## src/rtl/enc_pkg.sv

```systemverilog
// Shared definitions for the 8-to-3 pending-request encoder.
package enc_pkg;

  localparam int NUM_LINES = 8;
  localparam int CODE_W    = 3;

  typedef enum logic {
    IDLE  = 1'b0,
    GRANT = 1'b1
  } state_e;

  function automatic logic [NUM_LINES-1:0] one_hot(input logic [CODE_W-1:0] code);
    one_hot = 8'd1 << code;
  endfunction

endpackage

```

## src/rtl/encoder_8_3_pending_pick_8.sv

```systemverilog
// Combinational selector: highest-bit encode, or rotating search starting above 'start'.
module pick_8
  import enc_pkg::*;
(
  input  logic [7:0] eligible,
  input  logic [2:0] start,
  input  logic       rr_en,
  output logic       any,
  output logic [2:0] idx
);

  logic [15:0] dbl_s;
  logic [7:0]  rot_s;
  logic [2:0]  off_s;
  logic [2:0]  hit_s;

  // Rotate so the search origin lands on bit 0, encode, then rotate the index back.
  always_comb begin
    off_s = rr_en ? (start + 3'd1) : 3'd0;
    dbl_s = {eligible, eligible} >> off_s;
    rot_s = dbl_s[7:0];
    hit_s = 3'd0;
    if (rr_en) begin
      for (int i = NUM_LINES - 1; i >= 0; i--) begin
        if (rot_s[i]) hit_s = 3'(i);
        else          hit_s = hit_s;
      end
    end else begin
      for (int i = 0; i < NUM_LINES; i++) begin
        if (rot_s[i]) hit_s = 3'(i);
        else          hit_s = hit_s;
      end
    end
    any = |eligible;
    idx = hit_s + off_s;
  end

endmodule

```

## src/rtl/encoder_8_3_pending.sv

```systemverilog
// Sticky request capture with a valid/ack handshake presenting one pending index at a time.
module encoder_8_3_pending
  import enc_pkg::*;
#(
  parameter int ROUND_ROBIN = 0
) (
  input  logic       clk,
  input  logic       rst_n,
  input  logic [7:0] req_in,
  input  logic [7:0] mask_in,
  input  logic       ack_in,
  output logic       valid_out,
  output logic [2:0] code_out,
  output logic [7:0] pending_out
);

  localparam logic RR_EN = 1'(ROUND_ROBIN != 0);

  state_e     state_r, state_nxt;
  logic [7:0] pending_r, pending_nxt, clr_s, pick_vec_s;
  logic [2:0] code_r, code_nxt, last_r, last_nxt, start_s, pick_idx_s;
  logic       valid_r, valid_nxt, pick_any_s;

  // While granting, the candidate set already reflects this edge's clear and new requests.
  always_comb begin
    clr_s       = (valid_r && ack_in) ? one_hot(code_r) : 8'h00;
    pending_nxt = (pending_r & ~clr_s) | req_in;
    if (state_r == GRANT) begin
      pick_vec_s = pending_nxt & ~mask_in;
      start_s    = code_r;
    end else begin
      pick_vec_s = pending_r & ~mask_in;
      start_s    = last_r;
    end
  end

  pick_8 u_pick (
    .eligible (pick_vec_s),
    .start    (start_s),
    .rr_en    (RR_EN),
    .any      (pick_any_s),
    .idx      (pick_idx_s)
  );

  // Grant FSM: hold the code until acknowledged, then chain straight into the next one.
  always_comb begin
    state_nxt = state_r;
    valid_nxt = valid_r;
    code_nxt  = code_r;
    last_nxt  = last_r;
    case (state_r)
      IDLE: begin
        if (pick_any_s) begin
          state_nxt = GRANT;
          valid_nxt = 1'b1;
          code_nxt  = pick_idx_s;
        end else begin
          valid_nxt = 1'b0;
        end
      end
      GRANT: begin
        if (ack_in) begin
          last_nxt = code_r;
          if (pick_any_s) begin
            valid_nxt = 1'b1;
            code_nxt  = pick_idx_s;
          end else begin
            state_nxt = IDLE;
            valid_nxt = 1'b0;
          end
        end else begin
          valid_nxt = 1'b1;
        end
      end
      default: begin
        state_nxt = IDLE;
        valid_nxt = 1'b0;
      end
    endcase
  end

  // State, pending and output registers.
  always_ff @(posedge clk or negedge rst_n) begin
    if (!rst_n) begin
      state_r   <= IDLE;
      pending_r <= 8'h00;
      valid_r   <= 1'b0;
      code_r    <= 3'd0;
      last_r    <= 3'd7;
    end else begin
      state_r   <= state_nxt;
      pending_r <= pending_nxt;
      valid_r   <= valid_nxt;
      code_r    <= code_nxt;
      last_r    <= last_nxt;
    end
  end

  assign valid_out   = valid_r;
  assign code_out    = code_r;
  assign pending_out = pending_r;

endmodule

```

## config.mk

```make
export PLATFORM = asap7
export DESIGN_NAME = encoder_8_3_pending
export DESIGN_NICKNAME = d
export VERILOG_FILES = /design/src/rtl/enc_pkg.sv /design/src/rtl/encoder_8_3_pending_pick_8.sv /design/src/rtl/encoder_8_3_pending.sv
export SDC_FILE = /design/constraint.sdc
export NUM_CORES = 1
export LEC_CHECK = 0
export BUFFER_PORTS_ARGS = -buffer_cell BUFx2_ASAP7_75t_R
export CAP_MARGIN = 10
export CORE_ASPECT_RATIO = 1.4
export CORE_MARGIN = 1.2
export CORE_UTILIZATION = 30
export CORNER = TC
export DETAILED_ROUTE_END_ITERATION = 6
export PLACE_DENSITY = 0.51
export SETUP_SLACK_MARGIN = 5.0
export SLEW_MARGIN = 15
export SYNTH_ARGS = -nofsm -noshare
export SYNTH_HDL_FRONTEND = slang
export SYNTH_SLANG_ARGS = --single-unit
```

## constraint.sdc

```tcl
# times in ps, capacitances in fF
create_clock -name clk -period 325 [get_ports clk]
set_input_delay 16.25 -clock clk [delete_from_list [all_inputs] [get_ports clk]]
set_output_delay 16.25 -clock clk [all_outputs]
set_load 3 [all_outputs]
```

==> impl_metrics.py <==
metrics = {
    "yosys": {
        "syn_avg_cell_area_sq_um": 0.131,
        "syn-cell-area_sq_um": 13.8,
        "yosysWarnings": 1,
        "syn_inst": 105,
        "ys_seq_area_share_pct": 33.0,
        "ys_types": 32,
        "yosys_register_bits": 12,
    },
    "detailed_routing": {
        "drt_iter0_markers": 27,
        "wl_m4_um": 18,
        "drc": 0,
        "m3_length_um": 173,
        "wl_um": 333,
        "ant_nets": 0,
        "vias_per_cell": 5.29,
        "dr.pass1.iters": 3,
        "top_layer_used": "M5",
        "wl_m2_um": 121,
        "post_drt_wl_per_cell_um": 1.53,
        "vias": 1149,
    },
    "setup_path": {
        "worstPathArrival_ps": 337,
        "critPathMaxFanout": 9,
        "crit_path_end_kind": "flip-flop",
        "required_ps": 352,
        "ff2ff_path_depth": 7,
        "r2r-end": "code_out[0]",
        "reg2reg_from": "valid_out",
        "reg2reg_slack_ps": 16,
        "path_class": "reg -> reg",
        "critical_path.startpoint_type": "flip-flop",
    },
    "sta": {
        "clock_skew_ps": 2.64,
        "maxSlewHeadroom_pct": 82.6,
        "hold_viol": 0,
        "setup_viol": 0,
        "rsz0062_at_grt": "no",
        "period_needed_ps": 309,
        "period_share_pct": 95.2,
        "fmax_mhz": 3230,
        "worstMarginPinSlew_ps": 55.8,
        "tns_ps": 0,
        "finalMaxSlewViolations": 0,
    },
    "placed_design": {
        "hpwl_um": 271,
        "routabilityCongestion": 0.456,
        "placed_cell_area_sq_um": 17.6,
        "port_buffers": 30,
    },
    "global_route": {
        "track_usage_pct": 5.00,
        "gr-total-overflow": 0,
        "grt_pass1_wl_um": 544,
        "grt_max_degree": 13,
        "grt_pass1_vias": 1196,
    },
    "die": {
        "io_pins": 31,
        "initial_core_util_pct": 31.1,
        "rows": 29,
        "die_w_um": 8.13,
        "dieArea_sq_um": 84.7,
        "core_sq_um": 44.4,
        "die_height_um": 10.4,
    },
    "worst_hold_path": {
        "min_path_type": "in -> async",
    },
    "finish": {
        "drive_above_1_share_pct": 45.3,
        "finish.instance_area_sq_um": 18.6,
        "layout_common_cells": "BUFx2, INVx1, NAND2x1, DFFASRHQNx1, TIEHIx1",
        "syn2layout_area_growth_pct": 34.7,
        "fin_util_pct": 41.8,
        "final_nets": 180,
        "final_common_cell": "BUFx2",
        "antenna_cells": 0,
        "n_fill_cell": 260,
    },
    "clock_network": {
        "cts_setup_buffers": 0,
        "htreeDepth": 1,
        "cts_num_sinks": 12,
        "insertion_delay_ps": 42,
        "cts_root_buffer": "BUFx2",
        "cts_max_path_buffers": 2,
        "numCtsBuffers": 3,
        "clk_pin_slew_ps": 24,
        "cts_tree": "built",
    },
    "flow_run": {
        "drv_cap": 0,
    },
    "power_and_ir_drop": {
        "leakagePower_nw": 14.0,
        "power_density_nw_per_um2": 6180,
        "worst_ir_drop_vdd_mv": 2.14,
    },
    "run_status": {
        "outcome": "finished clean",
    },
}
==> cell type report <==
class	count	area (sq um)	area share, %
multi-input cells	66	7.19	38.7
flip-flops and latches	12	4.55	24.5
repair buffers	44	3.27	17.6
well taps	58	1.69	9.11
inverters	22	1.14	6.12
tie cells	12	0.525	2.83
clock buffers	3	0.219	1.18
==> worst max-delay path, cell delays in order, from the launching register on <==
cell and delay (ps):
DFFASRHQNx1 63, BUFx3 37, NOR2x2 20, AND5x1 48, OR3x1 23, AND4x2 42, AO21x2 32, OA31x2 28
==> report_power, final <==
| part | switching [mW] | total [mW] | internal [mW] |
|---|---|---|---|
| clock | 0.0151 | 0.0246 | 0.00957 |
| combinational | 0.0256 | 0.0458 | 0.0203 |
| sequential | 0.00212 | 0.0442 | 0.0421 |
==> through the flow <==
stage / hold WS [ps] / setup WS [ps] / power [mW] / instances
final: 3.63 / 15.7 / 0.115 / 217
after global routing: 4.35 / 10.2 / 0.120 / 217
after CTS: 5.07 / 17.9 / 0.116 / 217
after detailed placement: 23.7 / 20.5 / 0.0895 / 204
after global placement: 23.8 / 25.0 / 0.0894 / 204
after floorplan: -4.91 / 33.8 / 0.0811 / 116
==> worst max path at each step <==
stage / startpoint / end / slack (ps) / cells past startpoint
global placement: valid_out / code_out[0] / 25 / 7
floorplan: code_out[2] / code_out[0] / 34 / 6
global route: valid_out / code_out[0] / 10 / 7
detailed placement: valid_out / code_out[0] / 21 / 7
finish: valid_out / code_out[0] / 16 / 7
CTS: valid_out / code_out[0] / 18 / 7
==> cells by family (layout without fill, tap and decap cells) <==
kind of cell	Yosys count	after routing	synth area share, %
other	1	12	0.317
DFF	12	12	33.0
and+or+nand+nor	40	40	30.3
buffers and inverters	26	69	14.6
AOI/OAI and AO/OA	26	26	21.8
==> layer usage <==
metal | track usage [%] | vias to the layer above
M1 | - | 453
M2 | 9.62 | 628
M3 | 10.5 | 45
M4 | 1.87 | 23
M5 | 2.22 | 0
M6 | 0 | 0
M7 | 0 | -
==> flip-flops by register name, indices dropped and copies added, names as in the netlist <==
name and count:
code_out 3, pending_out 8, valid_out 1
==> what timing repair did <==
item                      4_1_cts  5_1_grt
resized for setup               0        0
hold buffers                   10        0
hold endpoints to repair       20        0
==> cells in the mapped netlist (all sizes together) <==
library cell | number | share of area (%)
AND3 | 6 | 3.9
NOR2 | 3 | 2.7
OA211 | 1 | 0.85
AND2 | 3 | 2.3
AO221 | 2 | 2.2
INV | 22 | 8.2
BUF | 4 | 6.3
OR2 | 1 | 0.63
AOI221 | 1 | 1.5
AO21 | 7 | 4.5
OR3 | 6 | 3.9
TIEHI | 1 | 0.32
OA21 | 7 | 5.2
NOR3 | 1 | 1.2
AND5 | 6 | 6.3
OA31 | 1 | 1.6
AOI21 | 1 | 0.85
AND4 | 2 | 1.7
DFFASRHQN | 12 | 33
NAND2 | 12 | 7.6
OAI21 | 6 | 5.1
(Power assumes the default switching activity.)
